`config.mk`:
```
export PLATFORM = ihp-sg13g2
export DESIGN_NAME = sample_pipe_flat
export DESIGN_NICKNAME = d
export VERILOG_FILES = /design/src/rtl/sample_pipe_if.sv /design/src/rtl/sample_pipe.sv /design/src/flat_wrapper.sv
export SDC_FILE = /design/constraint.sdc
export NUM_CORES = 1
export LEC_CHECK = 0
export BUFFER_PORTS_ARGS = -buffer_cell sg13g2_buf_2
export CORE_ASPECT_RATIO = 0.9
export CORE_MARGIN = 20
export CORE_UTILIZATION = 36
export DETAILED_ROUTE_END_ITERATION = 10
export PLACE_DENSITY_LB_ADDON = 0.2
export SKIP_LAST_GASP = 1
export SLEW_MARGIN = 15
export SYNTH_ARGS = -nofsm -noshare
export SYNTH_HDL_FRONTEND = slang
export SYNTH_SLANG_ARGS = --single-unit
```
`constraint.sdc`:
```
create_clock -name clk -period 0.8 [get_ports clk]
set_input_delay 0.08 -clock clk [delete_from_list [all_inputs] [get_ports clk]]
set_output_delay 0.08 -clock clk [all_outputs]
set_load 0.01 [all_outputs]
```
`src/rtl/sample_pipe_if.sv`:
```
// sample_pipe_if: producer/consumer bundle for sample_pipe.
//   master : drives a, a_vld, ch_en, flush; observes x, x_vld, occ (and out_cnt)
//   slave  : the delay line itself
// Optional macro SAMPLE_PIPE_CNT_EN adds the 16-bit out_cnt signal.
interface sample_pipe_if #(
    parameter int unsigned CH    = 2,
    parameter int unsigned W     = 8,
    parameter int unsigned DEPTH = 3
);
    localparam int unsigned DW    = CH * W;
    localparam int unsigned OCC_W = $clog2(DEPTH + 1);

    logic [DW-1:0]    a;
    logic             a_vld;
    logic [CH-1:0]    ch_en;
    logic             flush;
    logic [DW-1:0]    x;
    logic             x_vld;
    logic [OCC_W-1:0] occ;
`ifdef SAMPLE_PIPE_CNT_EN
    logic [15:0]      out_cnt;

    modport master (output a, a_vld, ch_en, flush, input x, x_vld, occ, out_cnt);
    modport slave  (input a, a_vld, ch_en, flush, output x, x_vld, occ, out_cnt);
`else
    modport master (output a, a_vld, ch_en, flush, input x, x_vld, occ);
    modport slave  (input a, a_vld, ch_en, flush, output x, x_vld, occ);
`endif
endinterface

```
`src/rtl/sample_pipe.sv`:
```
// sample_pipe: fixed-latency, channel-aligned multi-channel sampling delay line.
// A sample accepted on a_vld appears on x/x_vld exactly DEPTH cycles later.
// Disabled channels load TIE instead of input data. flush invalidates all stages.
// Ports:
//   clk    : sole clock, posedge
//   rst_n  : asynchronous active-low reset
//   bus    : sample_pipe_if.slave (a, a_vld, ch_en, flush in; x, x_vld, occ out)
// Optional macro SAMPLE_PIPE_CNT_EN: adds bus.out_cnt, a saturating count of
// cycles with x_vld=1, cleared only by rst_n.
module sample_pipe #(
    parameter int unsigned    CH    = 2,
    parameter int unsigned    W     = 8,
    parameter int unsigned    DEPTH = 3,
    parameter logic [W-1:0]   TIE   = '0
) (
    input  logic         clk,
    input  logic         rst_n,
    sample_pipe_if.slave bus
);
    localparam int unsigned DW    = CH * W;
    localparam int unsigned OCC_W = $clog2(DEPTH + 1);

    logic [DW-1:0]    r_data [DEPTH];
    logic [DEPTH-1:0] r_vld;
    logic [OCC_W-1:0] r_occ;
    logic [DW-1:0]    w_d0;
    logic             w_acc;
    logic             w_out;

    // Stage-0 load value: per-channel tie-off substitution
    always_comb begin
        w_d0 = '0;
        for (int unsigned c = 0; c < CH; c++) begin
            w_d0[c*W +: W] = bus.ch_en[c] ? bus.a[c*W +: W] : TIE;
        end
    end

    assign w_acc = bus.a_vld & ~bus.flush;
    assign w_out = r_vld[DEPTH-1];

    // Data shift: stage 0 holds when idle, later stages free-run
    always_ff @(posedge clk or negedge rst_n) begin
        if (!rst_n) begin
            for (int unsigned d = 0; d < DEPTH; d++) begin
                r_data[d] <= '0;
            end
        end else begin
            if (bus.a_vld) begin
                r_data[0] <= w_d0;
            end
            for (int unsigned d = 1; d < DEPTH; d++) begin
                r_data[d] <= r_data[d-1];
            end
        end
    end

    // Valid shift; flush clears every stage but leaves data untouched
    always_ff @(posedge clk or negedge rst_n) begin
        if (!rst_n) begin
            r_vld <= '0;
        end else if (bus.flush) begin
            r_vld <= '0;
        end else begin
            r_vld[0] <= bus.a_vld;
            for (int unsigned d = 1; d < DEPTH; d++) begin
                r_vld[d] <= r_vld[d-1];
            end
        end
    end

    // Occupancy counter tracking the population of r_vld
    always_ff @(posedge clk or negedge rst_n) begin
        if (!rst_n) begin
            r_occ <= '0;
        end else if (bus.flush) begin
            r_occ <= '0;
        end else begin
            case ({w_acc, w_out})
                2'b10:   r_occ <= r_occ + OCC_W'(1);
                2'b01:   r_occ <= r_occ - OCC_W'(1);
                default: r_occ <= r_occ;
            endcase
        end
    end

    assign bus.x     = r_data[DEPTH-1];
    assign bus.x_vld = r_vld[DEPTH-1];
    assign bus.occ   = r_occ;

`ifdef SAMPLE_PIPE_CNT_EN
    logic [15:0] r_out_cnt;

    // Saturating count of valid output cycles; flush does not clear it
    always_ff @(posedge clk or negedge rst_n) begin
        if (!rst_n) begin
            r_out_cnt <= '0;
        end else if (w_out && (r_out_cnt != 16'hFFFF)) begin
            r_out_cnt <= r_out_cnt + 16'd1;
        end
    end

    assign bus.out_cnt = r_out_cnt;
`endif
endmodule

```
`src/flat_wrapper.sv`:
```
// flat-port wrapper written by rule: the top's interface ports become plain ports
module sample_pipe_flat 
#(
    parameter int unsigned    CH    = 2,
    parameter int unsigned    W     = 8,
    parameter int unsigned    DEPTH = 3,
    parameter logic [W-1:0]   TIE   = '0
)
  (clk, rst_n, bus_a, bus_a_vld, bus_ch_en, bus_flush, bus_x, bus_x_vld, bus_occ);
  sample_pipe_if #(.CH(CH), .W(W), .DEPTH(DEPTH)) bus_i ();
  input  logic clk;
  input  logic rst_n;
  input wire logic [$bits(bus_i.a)-1:0] bus_a;
  input wire logic [$bits(bus_i.a_vld)-1:0] bus_a_vld;
  input wire logic [$bits(bus_i.ch_en)-1:0] bus_ch_en;
  input wire logic [$bits(bus_i.flush)-1:0] bus_flush;
  output wire logic [$bits(bus_i.x)-1:0] bus_x;
  output wire logic [$bits(bus_i.x_vld)-1:0] bus_x_vld;
  output wire logic [$bits(bus_i.occ)-1:0] bus_occ;
  assign bus_i.a = bus_a;
  assign bus_i.a_vld = bus_a_vld;
  assign bus_i.ch_en = bus_ch_en;
  assign bus_i.flush = bus_flush;
  assign bus_x = bus_i.x;
  assign bus_x_vld = bus_i.x_vld;
  assign bus_occ = bus_i.occ;
  sample_pipe #(.CH(CH), .W(W), .DEPTH(DEPTH), .TIE(TIE)) u_core (.clk(clk), .rst_n(rst_n), .bus(bus_i));
endmodule
```
`ihp-sg13g2_excerpts/config.mk`:
```
# From ihp-sg13g2/config.mk (excerpt)
# A value set with ?= is a default, which the design's own settings replace.
export DONT_USE_CELLS += \
sg13g2_lgcp_1 \
sg13g2_sighold \
sg13g2_slgcp_1 \
sg13g2_dfrbp_2
export MIN_ROUTING_LAYER    ?= Metal2
export MAX_ROUTING_LAYER    ?= Metal5
```
`ihp-sg13g2_excerpts/tech.lef`:
```
# From ihp-sg13g2/lef/sg13g2_tech.lef (excerpt)
LAYER Metal1
  TYPE ROUTING ;
  DIRECTION HORIZONTAL ;
  PITCH 0.42 ;
  WIDTH 0.16 ;
END Metal1
LAYER Metal2
  TYPE ROUTING ;
  DIRECTION VERTICAL ;
  PITCH 0.48 ;
  WIDTH 0.20 ;
END Metal2
LAYER Metal3
  TYPE ROUTING ;
  DIRECTION HORIZONTAL ;
  PITCH 0.42 ;
  WIDTH 0.20 ;
END Metal3
LAYER Metal4
  TYPE ROUTING ;
  DIRECTION VERTICAL ;
  PITCH 0.48 ;
  WIDTH 0.20 ;
END Metal4
LAYER Metal5
  TYPE ROUTING ;
  DIRECTION HORIZONTAL ;
  PITCH 0.42 ;
  WIDTH 0.20 ;
END Metal5
# From ihp-sg13g2/lef/sg13g2_stdcell.lef (excerpt)
SITE CoreSite
  CLASS CORE ;
  SIZE 0.48 BY 3.78 ;
END CoreSite
```
`ihp-sg13g2_excerpts/setRC.tcl`:
```
# From ihp-sg13g2/setRC.tcl (excerpt)
# kohm/um and pF/um, for estimates until the routed wires are extracted.
set_layer_rc -layer Metal2 -resistance 2.53519E-03 -capacitance 1.69121E-04
set_layer_rc -layer Metal3 -resistance 1.54329E-03 -capacitance 1.82832E-04
set_layer_rc -layer Metal4 -resistance 6.31424E-04 -capacitance 1.66454E-04
set_layer_rc -layer Metal5 -resistance 6.84051E-04 -capacitance 8.57431E-05
set_wire_rc -signal -resistance 2.07259E-03 -capacitance 1.73072E-04
set_wire_rc -clock -resistance 2.48603E-03 -capacitance 1.44812E-04
```
`ihp-sg13g2_excerpts/cells.lib`:
```
/* Parts of the Liberty data used for synthesis and timing (excerpt, values as in the source). It
   holds, for a selection of cell families, the type with the most total area after synthesis of run
   1. Some cells of the worst setup path after layout of run 1 are included. Some of that path's
   arcs have their delay table, in full. The other tables are samples, cut to their first index
   points. Everything else is left out. */
/* ihp-sg13g2/lib/sg13g2_stdcell_typ_1p20V_25C.lib */
library (sg13g2_stdcell_typ_1p20V_25C) {
  delay_model : table_lookup;
  capacitive_load_unit (1,pf);
  leakage_power_unit : "1pW";
  time_unit : "1ns";
  voltage_unit : "1V";
  input_threshold_pct_fall : 50;
  input_threshold_pct_rise : 50;
  nom_temperature : 25;
  nom_voltage : 1.2;
  output_threshold_pct_fall : 50;
  output_threshold_pct_rise : 50;
  slew_lower_threshold_pct_fall : 20;
  slew_lower_threshold_pct_rise : 20;
  slew_upper_threshold_pct_fall : 80;
  slew_upper_threshold_pct_rise : 80;
  operating_conditions (sg13g2_stdcell_typ_1p20V_25C) {
    process : 1;
    temperature : 25;
    voltage : 1.2;
  }
  power_lut_template (POWER_7x7ds1) {
    variable_1 : input_transition_time;
    variable_2 : total_output_net_capacitance;
  }
  lu_table_template (TIMING_DELAY_7x7ds1) {
    variable_1 : input_net_transition;
    variable_2 : total_output_net_capacitance;
  }
  power_lut_template (passive_POWER_7x1ds1) {
    variable_1 : input_transition_time;
  }
  cell (sg13g2_a22oi_1) {
    area : 10.8486;
    cell_leakage_power : 138.865;
    pin (Y) {
      direction : "output";
      function : "!((A1*A2)+(B1*B2))";
    }
    pin (A1) {
      direction : "input";
      capacitance : 0.00310361;
    }
    pin (A2) {
      direction : "input";
      capacitance : 0.00309569;
    }
    pin (B1) {
      direction : "input";
      capacitance : 0.00303787;
    }
    pin (B2) {
      direction : "input";
      capacitance : 0.00301539;
    }
  }
  cell (sg13g2_buf_1) {
    area : 7.2576;
    cell_leakage_power : 110.317;
    pin (X) {
      direction : "output";
      function : "A";
      internal_power () {
        related_pin : "A";
        rise_power (POWER_7x7ds1) {
          index_1 ("0.0186, 0.0966");
          index_2 ("0.001, 0.0234, 0.039");
          values ( \
            "0.00571442, 0.00612442, 0.00611389", \
            "0.00544305, 0.00577911, 0.00585591" \
          );
        }
      }
    }
    pin (A) {
      direction : "input";
      capacitance : 0.00226339;
    }
  }
  cell (sg13g2_dfrbpq_1) {
    area : 48.9888;
    cell_leakage_power : 510.516;
    pin (Q) {
      direction : "output";
      function : "IQ";
      timing () {
        related_pin : "CLK";
        timing_sense : non_unate;
        timing_type : rising_edge;
        cell_rise (TIMING_DELAY_7x7ds1) {
          index_1 ("0.0186, 0.0966, 0.174, 0.3294, 0.6408, 1.263, 2.5074");
          index_2 ("0.001, 0.0234, 0.039, 0.0648, 0.108, 0.18, 0.3");
          values ( \
            "0.156312, 0.221556, 0.264872, 0.336742, 0.456284, 0.655461, 0.98727", \
            "0.193883, 0.259702, 0.303134, 0.374646, 0.494267, 0.693571, 1.02603", \
            "0.219552, 0.28525, 0.328671, 0.400172, 0.519756, 0.718981, 1.05283", \
            "0.258003, 0.323679, 0.367198, 0.438686, 0.558207, 0.75734, 1.0894", \
            "0.313349, 0.378983, 0.422406, 0.494019, 0.613563, 0.812697, 1.14462", \
            "0.389671, 0.455303, 0.498808, 0.570266, 0.689911, 0.889149, 1.22102", \
            "0.492522, 0.55849, 0.601935, 0.673454, 0.793027, 0.992345, 1.32417" \
          );
        }
      }
    }
    pin (CLK) {
      direction : "input";
      capacitance : 0.00276968;
      internal_power () {
        rise_power (passive_POWER_7x1ds1) {
          index_1 ("0.0186, 0.0966");
          values ( \
            "0.0110468, 0.0106605" \
          );
        }
      }
    }
    pin (D) {
      direction : "input";
      capacitance : 0.00141962;
    }
    pin (RESET_B) {
      direction : "input";
      capacitance : 0.00508666;
    }
    ff (IQ,IQN) {
      clear : "RESET_B'";
      clocked_on : "CLK";
      next_state : "D";
    }
  }
  cell (sg13g2_inv_1) {
    area : 5.4432;
    cell_leakage_power : 63.0032;
    pin (Y) {
      direction : "output";
      function : "!(A)";
    }
    pin (A) {
      direction : "input";
      capacitance : 0.00286745;
    }
  }
  cell (sg13g2_nor2_1) {
    area : 7.2576;
    pin (Y) {
      direction : "output";
      function : "!(A+B)";
      timing () {
        related_pin : "B";
        timing_sense : negative_unate;
        timing_type : combinational;
        cell_fall (TIMING_DELAY_7x7ds1) {
          index_1 ("0.0186, 0.0966, 0.174, 0.3294, 0.6408, 1.263, 2.5074");
          index_2 ("0.001, 0.0234, 0.039, 0.0648, 0.108, 0.18, 0.3");
          values ( \
            "0.0219387, 0.0737406, 0.108211, 0.165142, 0.260506, 0.419373, 0.68405", \
            "0.0431965, 0.119781, 0.157191, 0.215366, 0.310773, 0.469518, 0.734276", \
            "0.0545436, 0.154157, 0.198188, 0.261703, 0.359724, 0.518755, 0.783124", \
            "0.0688692, 0.205559, 0.262306, 0.339533, 0.449556, 0.615191, 0.880689", \
            "0.0873237, 0.280785, 0.358076, 0.459941, 0.597672, 0.790102, 1.0737", \
            "0.10902, 0.384406, 0.495475, 0.63532, 0.822689, 1.06863, 1.40788", \
            "0.131103, 0.515321, 0.67762, 0.882984, 1.14255, 1.48329, 1.92656" \
          );
        }
      }
    }
    pin (A) {
      direction : "input";
      capacitance : 0.00304068;
    }
    pin (B) {
      direction : "input";
      capacitance : 0.00291906;
    }
  }
}
```
# Use of the excerpt's cells after synthesis of run 1

Instances and area:

| library cell                  | number | total area (um2) |
|---|---|---|
| dfrbpq_1                      | 53     | 2596.4 |
| buf_1                         | 16     | 116.1 |
| inv_1                         | 16     | 87.1 |
| a22oi_1                       | 8      | 86.8 |
| nor2_1                        | 4      | 29.0 |
| types not in the excerpt (10) | 30     | 319.3 |
| all cells                     | 127    | 3234.8 |

# Cell delays on the worst setup path of the routed design of run 1

With extracted wires. A load is pins plus wire; the timer also models wire resistance, so a delay can differ from the table's value at that load.

Path kind: register -> register
Launch clock arrival: 0.2304 ns

Arcs:

| library cell | arc    | edges      | wire delay to the input (ns) | input slew (ns) | load (pF) | arc delay (ns) |
|---|---|---|---|---|---|---|
| dfrbpq_1     | CLK->Q | rise->rise | 0.0000                       | 0.0512          | 0.0199    | 0.2270 |
| nor2_1       | B->Y   | rise->fall | 0.0002                       | 0.0881          | 0.0047    | 0.0531 |
| a22oi_1      | A2->Y  | fall->rise | 0.0000                       | 0.0373          | 0.0062    | 0.0994 |
| mux2_1       | S->X   | rise->fall | 0.0000                       | 0.0911          | 0.0017    | 0.1718 |

Arrival time: 0.7820 ns
Data required time: 0.9180 ns
Setup slack: 0.1359 ns

==> results of run 1 <==
## what timing repair did
item | in CTS | in global routing
endpoints found under the hold margin | 2 | 0
gates resized for setup | 0 | 0
hold buffers | 1 | 0
## cells by family (layout without fill, tap and decap cells)
kind of cell,Yosys count,after routing
multiplexers,1,1
XOR/XNOR,2,2
AO/OA/AOI/OAI,17,17
AND/OR/NAND/NOR,18,18
flip-flops,53,53
buffers and inverters,36,82
## Yosys cell counts (all sizes together)
cell type,number,share of area
nor2,4,0.0090
o21ai,9,0.025
and2,1,0.0028
buf,19,0.053
inv,17,0.029
nand3,9,0.025
a22oi,8,0.027
xnor2,1,0.0045
nor2b,4,0.011
dfrbpq,53,0.80
xor2,1,0.0045
mux2,1,0.0056
## metrics by stage
stage	instance area (µm²)	utilization	power [mW]	hold WS [ns]	instances
final	3720	0.430	5.04	0.0193	173
after global placement	3550	0.411	4.13	0.184	160
after detailed placement	3550	0.411	4.14	0.184	160
after global routing	3720	0.430	5.20	0.00177	173
after CTS	3720	0.430	5.09	0.00694	173
after floorplan	3240	-	4.00	0.133	127
## registers in the layout, indices dropped and copies added (netlist names)
| register | count |
|---|---|
| u_core.bus.x | 16 |
| u_core.bus.occ | 2 |
| u_core.r_vld | 3 |
| u_core.r_data | 32 |
## area by class of cell
type,count,share of cell area
Clock buffer,9,0.0352
Clock inverter,3,0.00439
Inverter,17,0.0254
Multi-Input combinational cell,38,0.100
Sequential cell,53,0.699
Timing Repair Buffer,53,0.136
## how the worst max path moves through the flow
| stage | startpoint | end | cells after the start |
|---|---|---|---|
| 3_5_place_dp | bus_a_vld | u_core.r_data[42] | 5 |
| 3_3_place_gp | bus_a_vld | u_core.r_data[42] | 5 |
| 5_1_grt | u_core.bus.occ[0] | u_core.bus.occ[1] | 3 |
| 4_1_cts | u_core.r_vld[2] | bus_x_vld | 1 |
| 6_report | u_core.bus.occ[0] | u_core.bus.occ[1] | 3 |
| 2_1_floorplan | u_core.bus.occ[0] | u_core.bus.occ[1] | 3 |
## report_power, final
part | internal, mW | switching, mW
Sequential | 3.80 | 0.0376
Clock | 0.426 | 0.528
Combinational | 0.119 | 0.128
Total | 4.35 | 0.694
## worst max-delay path, stage by stage (launching register included)
cell and delay, ns:
sg13g2_dfrbpq_1 0.23, sg13g2_nor2_1 0.05, sg13g2_a22oi_1 0.10, sg13g2_mux2_1 0.17
## per-layer routing
metal / wire, µm / GRT usage / share of wire / vias to the layer above
Metal5: 0 / 0 / 0 / -
Metal4: 13 / 0 / 0.0029 / 0
Metal3: 1890 / 0.0517 / 0.42 / 6
Metal2: 2580 / 0.101 / 0.58 / 413
Metal1: - / - / - / 530
==> insert_results.sql, run 1 <==
INSERT INTO impl_metrics (metric_group, metric, value, unit) VALUES
('run_status', 'result_of_the_run', 'complete, no violations', ''),
('global_routing', 'grt_pass1_vias', '1003', ''),
('sta', 'final.setup_skew', '0.00681', 'ns'),
('layout', 'fillers', '525', ''),
('min_path', 'whs_path_depth', '3', ''),
('detailed_routing', 'firstDrtPassIters', '4', ''),
('worst_setup_path', 'critical_path.max_fanout', '4', ''),
('power', 'leakage', '325', 'nW'),
('power', 'pwr_density_cell', '1360', 'nW/µm²'),
('cts', 'cts_post_setup_buffers_inserted', '0', ''),
('sta', 'rsz_0062_raised_after_global_routing', 'no', ''),
('sta', 'timing.fmax', '1510', 'MHz'),
('detailed_routing', 'post_drt_via_cell_ratio', '5.49', ''),
('sta', 'fin_ws', '0.136', 'ns'),
('global_routing', 'grt_max_degree', '9', ''),
('place', 'hpwlAfterDp', '3520', 'µm'),
('global_routing', 'grt_overflow', '0', ''),
('layout', 'most_frequent_cells_in_the_layout', 'sg13g2_dfrbpq_1 (53), sg13g2_buf_2 (44), sg13g2_inv_1 (19)', ''),
('yosys', 'synth-simple-area-share', '0.0482', ''),
('sta', 'worst_pin_slew', '0.214', 'ns'),
('cts', 'clock_tree_root_driver_cell', 'sg13g2_buf_4', ''),
('global_routing', 'number_of_antenna_violations_at_the_first_check_in_global_routing', '0', ''),
('worst_setup_path', 'reg2reg_to', 'u_core.bus.occ[1]', ''),
('worst_setup_path', 'cp_data_required_time', '0.92', 'ns'),
('global_routing', 'global_route_wire_length_before_repair', '6970', 'µm'),
('min_path', 'timing.hold.worst.class', 'in2reg', ''),
('die', 'fp.dieArea', '18200', 'µm²'),
('layout', 'syn2layout_area_growth', '14.9', '%'),
('sta', 'setup-violations-final', '0', ''),
('sta', 'finalHoldViolCount', '0', ''),
('place', 'port_buffers', '40', ''),
('cts', 'cts_tree', 'done', ''),
('yosys', 'post_synth_num_cell_types', '15', ''),
('yosys', 'post_synth_inst_count', '127', ''),
('sta', 'pins_over_their_fanout_limit', '0', ''),
('yosys', 'synth.mux.area_fraction', '0.00561', ''),
('die', 'die_h', '130', 'µm'),
('die', 'io-pin-count', '41', ''),
('sta', 'worst_slew_margin_rel', '0.914', ''),
('cts', 'ctsLongestPathBuffers', '2', ''),
('yosys', 'syn-mean-instance-area', '25.5', 'µm²'),
('die', 'well_tap_count', '0', ''),
('cts', 'htree_levels', '3', ''),
('worst_setup_path', 'worstRegToRegCells', '3', ''),
('layout', 'footprint_of_the_multi_input_gates', '372', 'µm²'),
('power', 'vdd.ir_drop.worst', '6.05', 'mV'),
('detailed_routing', 'post-route-drc-count', '0', ''),
('global_routing', 'grt_use_total', '0.0366', ''),
('worst_setup_path', 'regToRegSetupSlack', '0.14', 'ns'),
('cts', 'numCtsBuffers', '9', ''),
('worst_setup_path', 'worst-setup-path-type', 'reg2reg', ''),
('layout', 'diodes', '0', ''),
('detailed_routing', 'detail-route-antenna-nets', '0', ''),
('cts', 'clkSlewWorstSetupHoldPaths', '0.05', 'ns'),
('worst_setup_path', 'worst_r2r_startpoint', 'u_core.bus.occ[0]', ''),
('sta', 'finalCriticalPeriod', '0.664', 'ns'),
('yosys', 'synth_comb_area_leader', 'buffers and inverters', ''),
('worst_setup_path', 'crit_path_start_kind', 'register', ''),
('yosys', 'yosysSeqAreaShare', '0.803', ''),
('layout', 'final_net_count', '194', ''),
('sta', 'finalMaxSlewViolations', '0', ''),
('detailed_routing', 'number_of_violations_reported_at_the_end_of_detailed_routing_iteration_0', '64', ''),
('die', 'dieWidth', '140', 'µm'),
('place', 'place_congestion', '0.512', ''),
('yosys', 'combined_area_of_all_synthesized_cells', '3240', 'µm²'),
('yosys', 'xor_xnor_portion_of_the_synthesized_cell_area', '0.00897', ''),
('cts', 'worstSkewPairLatency', '0.23', 'ns'),
('layout', 'layout.cells.most_common', 'sg13g2_dfrbpq_1', ''),
('yosys', 'ffs_latches_synth', '53', ''),
('sta', 'fin_setup_tns', '0', 'ns'),
('worst_setup_path', 'critical_path_capture_point_type', 'register', '');
No activity file was read; power rests on OpenSTA's default activity.
==> run 2, diff against run 1 <==
Settings changed: ABC_AREA set to 1.
==> run 2 against run 1 <==
Clock skew fell by 0.0029 ns. Die area rose by 1.5%. Flip-flop and latch count did not move. Synthesized area rose by 2.2%. Count of clock-buffer cells in the layout did not move. Critical path depth rose by 3. First-iteration DRC count fell by 56%. Global-route usage fell by 0.20 points. Via count rose by 4.5%. Fmax fell by 3.3%. Largest cell class unchanged.
==> insert_results.sql, run 2 <==
INSERT INTO impl_metrics (metric_group, metric, value, unit) VALUES
('sta', 'rsz_0062_raised_after_global_routing', 'no', ''),
('sta', 'timing.final.crit_share', '0.858', ''),
('sta', 'pins_over_their_fanout_limit', '0', ''),
('layout', 'diodes', '0', ''),
('cts', 'numCtsBuffers', '9', ''),
('detailed_routing', 'wl_metal3', '1970', 'µm'),
('min_path', 'min_from', 'bus_a[13]', ''),
('power', 'pwr_density_cell', '1330', 'nW/µm²'),
('sta', 'finalCriticalPeriod', '0.687', 'ns'),
('layout', 'final_core_util', '0.434', ''),
('power', 'total_switching_power', '0.676', 'mW'),
('cts', 'htree_levels', '3', ''),
('worst_setup_path', 'worst-setup-path-type', 'reg2reg', ''),
('worst_setup_path', 'worst-endpoint-arrival', '0.80', 'ns'),
('power', 'power.switching_fraction', '0.134', ''),
('detailed_routing', 'wl_per_cell', '23.5', 'µm'),
('global_routing', 'grt_pass1_vias', '1070', ''),
('sta', 'worst_pin_slew', '0.211', 'ns'),
('min_path', 'timing.hold.worst.class', 'in2reg', ''),
('yosys', 'synth.largest_area_cell', 'sg13g2_dfrbpq_1', ''),
('power', 'vdd.ir_drop.worst', '11.8', 'mV'),
('min_path', 'worstHoldEndpoint', 'u_core.r_data[45]', ''),
('sta', 'timing.fmax', '1460', 'MHz'),
('place', 'place_congestion', '0.504', ''),
('yosys', 'ffs_latches_synth', '53', ''),
('layout', 'fillers', '540', ''),
('worst_setup_path', 'regToRegSetupSlack', '0.11', 'ns'),
('global_routing', 'grt_overflow', '0', ''),
('cts', 'cts_tree', 'done', ''),
('worst_setup_path', 'cp_data_required_time', '0.91', 'ns'),
('place', 'preCtsSetupSlack', '0.139', 'ns'),
('yosys', 'post_synth_inst_count', '141', ''),
('detailed_routing', 'drt_wl_total', '4390', 'µm'),
('detailed_routing', 'firstDrtPassIters', '4', ''),
('yosys', 'synth_nets', '163', ''),
('detailed_routing', 'detailroute.via_count', '992', ''),
('cts', 'worstSkewPairLatency', '0.23', 'ns'),
('global_routing', 'grt_max_degree', '9', ''),
('worst_setup_path', 'reg2reg_to', 'u_core.bus.occ[1]', ''),
('cts', 'cts_post_setup_buffers_inserted', '0', ''),
('global_routing', 'grt_use_total', '0.0346', ''),
('detailed_routing', 'maxUsedRoutingLayer', 'Metal4', ''),
('layout', 'largest_reg_flops', '32', ''),
('layout', 'seq_area', '2600', 'µm²'),
('die', 'placementRows', '23', ''),
('yosys', 'yosysSeqAreaShare', '0.785', ''),
('sta', 'setup-violations-final', '0', ''),
('worst_setup_path', 'crit_path_start_kind', 'register', ''),
('min_path', 'whs_path_depth', '3', ''),
('worst_setup_path', 'worst_r2r_startpoint', 'u_core.r_vld[2]', ''),
('yosys', 'synth.top_cells.by_count', 'sg13g2_dfrbpq_1 (53), sg13g2_nand2_1 (22), sg13g2_inv_1 (18), sg13g2_buf_1 (16), sg13g2_o21ai_1 (16)', ''),
('worst_setup_path', 'critical_path_capture_point_type', 'register', ''),
('power', 'seqPwrFrac', '0.765', ''),
('place', 'port_buffers', '40', ''),
('layout', 'syn2layout_area_growth', '15.0', '%'),
('sta', 'fin_setup_tns', '0', 'ns'),
('layout', 'post_route_cells_drive_above_1_share', '0.348', ''),
('cts', 'postCtsResizedCells', '0', ''),
('sta', 'finalHoldViolCount', '0', ''),
('cts', 'ctsLongestPathBuffers', '2', ''),
('die', 'core_area', '8760', 'µm²'),
('cts', 'numClockSinks', '53', ''),
('yosys', 'synthFlopType', 'sg13g2_dfrbpq_1', ''),
('layout', 'layout.cells.most_common', 'sg13g2_dfrbpq_1', ''),
('die', 'floorplan.initialDensity', '0.377', ''),
('power', 'power_frac_comb', '0.052', ''),
('global_routing', 'number_of_antenna_violations_at_the_first_check_in_global_routing', '0', ''),
('place', 'hpwlAfterDp', '3440', 'µm'),
('power', 'clockPowerShare', '0.183', ''),
('layout', 'most_frequent_cells_in_the_layout', 'sg13g2_dfrbpq_1 (53), sg13g2_buf_2 (43), sg13g2_nand2_1 (22)', ''),
('sta', 'finalMaxSlewViolations', '0', ''),
('detailed_routing', 'post-route-drc-count', '0', ''),
('detailed_routing', 'detail-route-antenna-nets', '0', ''),
('run', 'max_cap_violations', '0', ''),
('yosys', 'yosys-top-cells-area', 'sg13g2_dfrbpq_1 (79%), sg13g2_nand2_1 (4.8%), sg13g2_o21ai_1 (4.4%)', ''),
('die', 'io-pin-count', '41', ''),
('yosys', 'post_synth_num_cell_types', '16', ''),
('yosys', 'synth_warnings', '1', ''),
('sta', 'fin_ws', '0.113', 'ns'),
('die', 'die_h', '131', 'µm'),
('layout', 'final_net_count', '208', ''),
('detailed_routing', 'post_drt_via_cell_ratio', '5.30', ''),
('worst_setup_path', 'worstRegToRegCells', '6', ''),
('worst_setup_path', 'critical_path.max_fanout', '4', ''),
('global_routing', 'global_route_wire_length_before_repair', '6750', 'µm'),
('yosys', 'syn-mean-instance-area', '23.4', 'µm²'),
('run_status', 'result_of_the_run', 'complete, no violations', ''),
('cts', 'clock_tree_root_driver_cell', 'sg13g2_buf_4', ''),
('die', 'fp.dieArea', '18500', 'µm²'),
('sta', 'final.setup_skew', '0.00395', 'ns'),
('cts', 'clkSlewWorstSetupHoldPaths', '0.05', 'ns'),
('layout', 'footprint_of_the_multi_input_gates', '454', 'µm²'),
('yosys', 'synth_top_cell_area_share', '0.785', ''),
('sta', 'worst_slew_margin_rel', '0.916', ''),
('yosys', 'yosys.cell_count.top_type', 'sg13g2_dfrbpq_1', ''),
('yosys', 'combined_area_of_all_synthesized_cells', '3310', 'µm²'),
('die', 'dieWidth', '141', 'µm'),
('detailed_routing', 'metal2Wirelength', '2410', 'µm'),
('layout', 'top_register', 'u_core.r_data', ''),
('power', 'internal_power', '4.36', 'mW'),
('detailed_routing', 'wl_metal4', '9', 'µm'),
('detailed_routing', 'number_of_violations_reported_at_the_end_of_detailed_routing_iteration_0', '28', ''),
('power', 'leakage', '326', 'nW'),
('die', 'well_tap_count', '0', '');
## run 2: cell type report
cell class | instances | area share
Inverter | 20 | 0.0305
Clock inverter | 3 | 0.00430
Timing Repair Buffer | 51 | 0.128
Sequential cell | 53 | 0.683
Multi-Input combinational cell | 51 | 0.119
Clock buffer | 9 | 0.0344
## run 2: worst max-delay path by stage
stage                              endpoint         startpoint  cells after the start
after floorplan           u_core.bus.occ[1]  u_core.bus.occ[0]                      4
after global placement    u_core.r_data[44]          bus_a_vld                      5
after detailed placement  u_core.bus.occ[1]    u_core.r_vld[2]                      6
after CTS                 u_core.bus.occ[1]    u_core.r_vld[2]                      6
after global routing      u_core.bus.occ[1]    u_core.r_vld[2]                      6
final                     u_core.bus.occ[1]    u_core.r_vld[2]                      6
## run 2: stage by stage
step / area (µm²) / total power, mW / cells / hold slack [ns]
detailed placement: 3640 / 4.17 / 174 / 0.184
global route: 3800 / 5.20 / 187 / 0.0108
global placement: 3640 / 4.15 / 174 / 0.184
floorplan: 3310 / 4.01 / 141 / 0.133
finish: 3800 / 5.04 / 187 / 0.0248
CTS: 3780 / 5.09 / 186 / 0.00475
## run 2: cells by family after synthesis
| group | synth area share |
|---|---|
| buffers and inverters | 0.0774 |
| AND/OR/NAND/NOR | 0.0801 |
| XOR/XNOR | 0.00878 |
| flip-flops | 0.785 |
| AO/OA/AOI/OAI | 0.0483 |
## run 2: power groups by stage
| stage | clock network, mW | logic [mW] | registers [mW] |
|---|---|---|---|
| after floorplan | 0 | 0.124 | 3.89 |
| after global routing | 1.04 | 0.294 | 3.86 |
| final | 0.922 | 0.264 | 3.85 |
| after CTS | 0.965 | 0.269 | 3.85 |
| after global placement | 0 | 0.260 | 3.89 |
| after detailed placement | 0 | 0.269 | 3.90 |
## run 2: layer usage
metal,GRT usage,vias to the layer above
Metal1,-,552
Metal2,0.0894,436
Metal3,0.0532,4
Metal4,0,0
Metal5,0,-
## run 2: critical path, stage by stage, from the launching register on
cell and delay (ns):
sg13g2_dfrbpq_1 0.22, sg13g2_inv_1 0.05, sg13g2_a21oi_2 0.07, sg13g2_nor2_2 0.05
sg13g2_nor2b_2 0.07, sg13g2_nand2_1 0.07, sg13g2_nand2_1 0.04
## run 2: timing repair
item | CTS | global route
hold buffers | 0 | 1
hold endpoints to repair | 0 | 2
endpoints found under the setup margin | 0 | 0
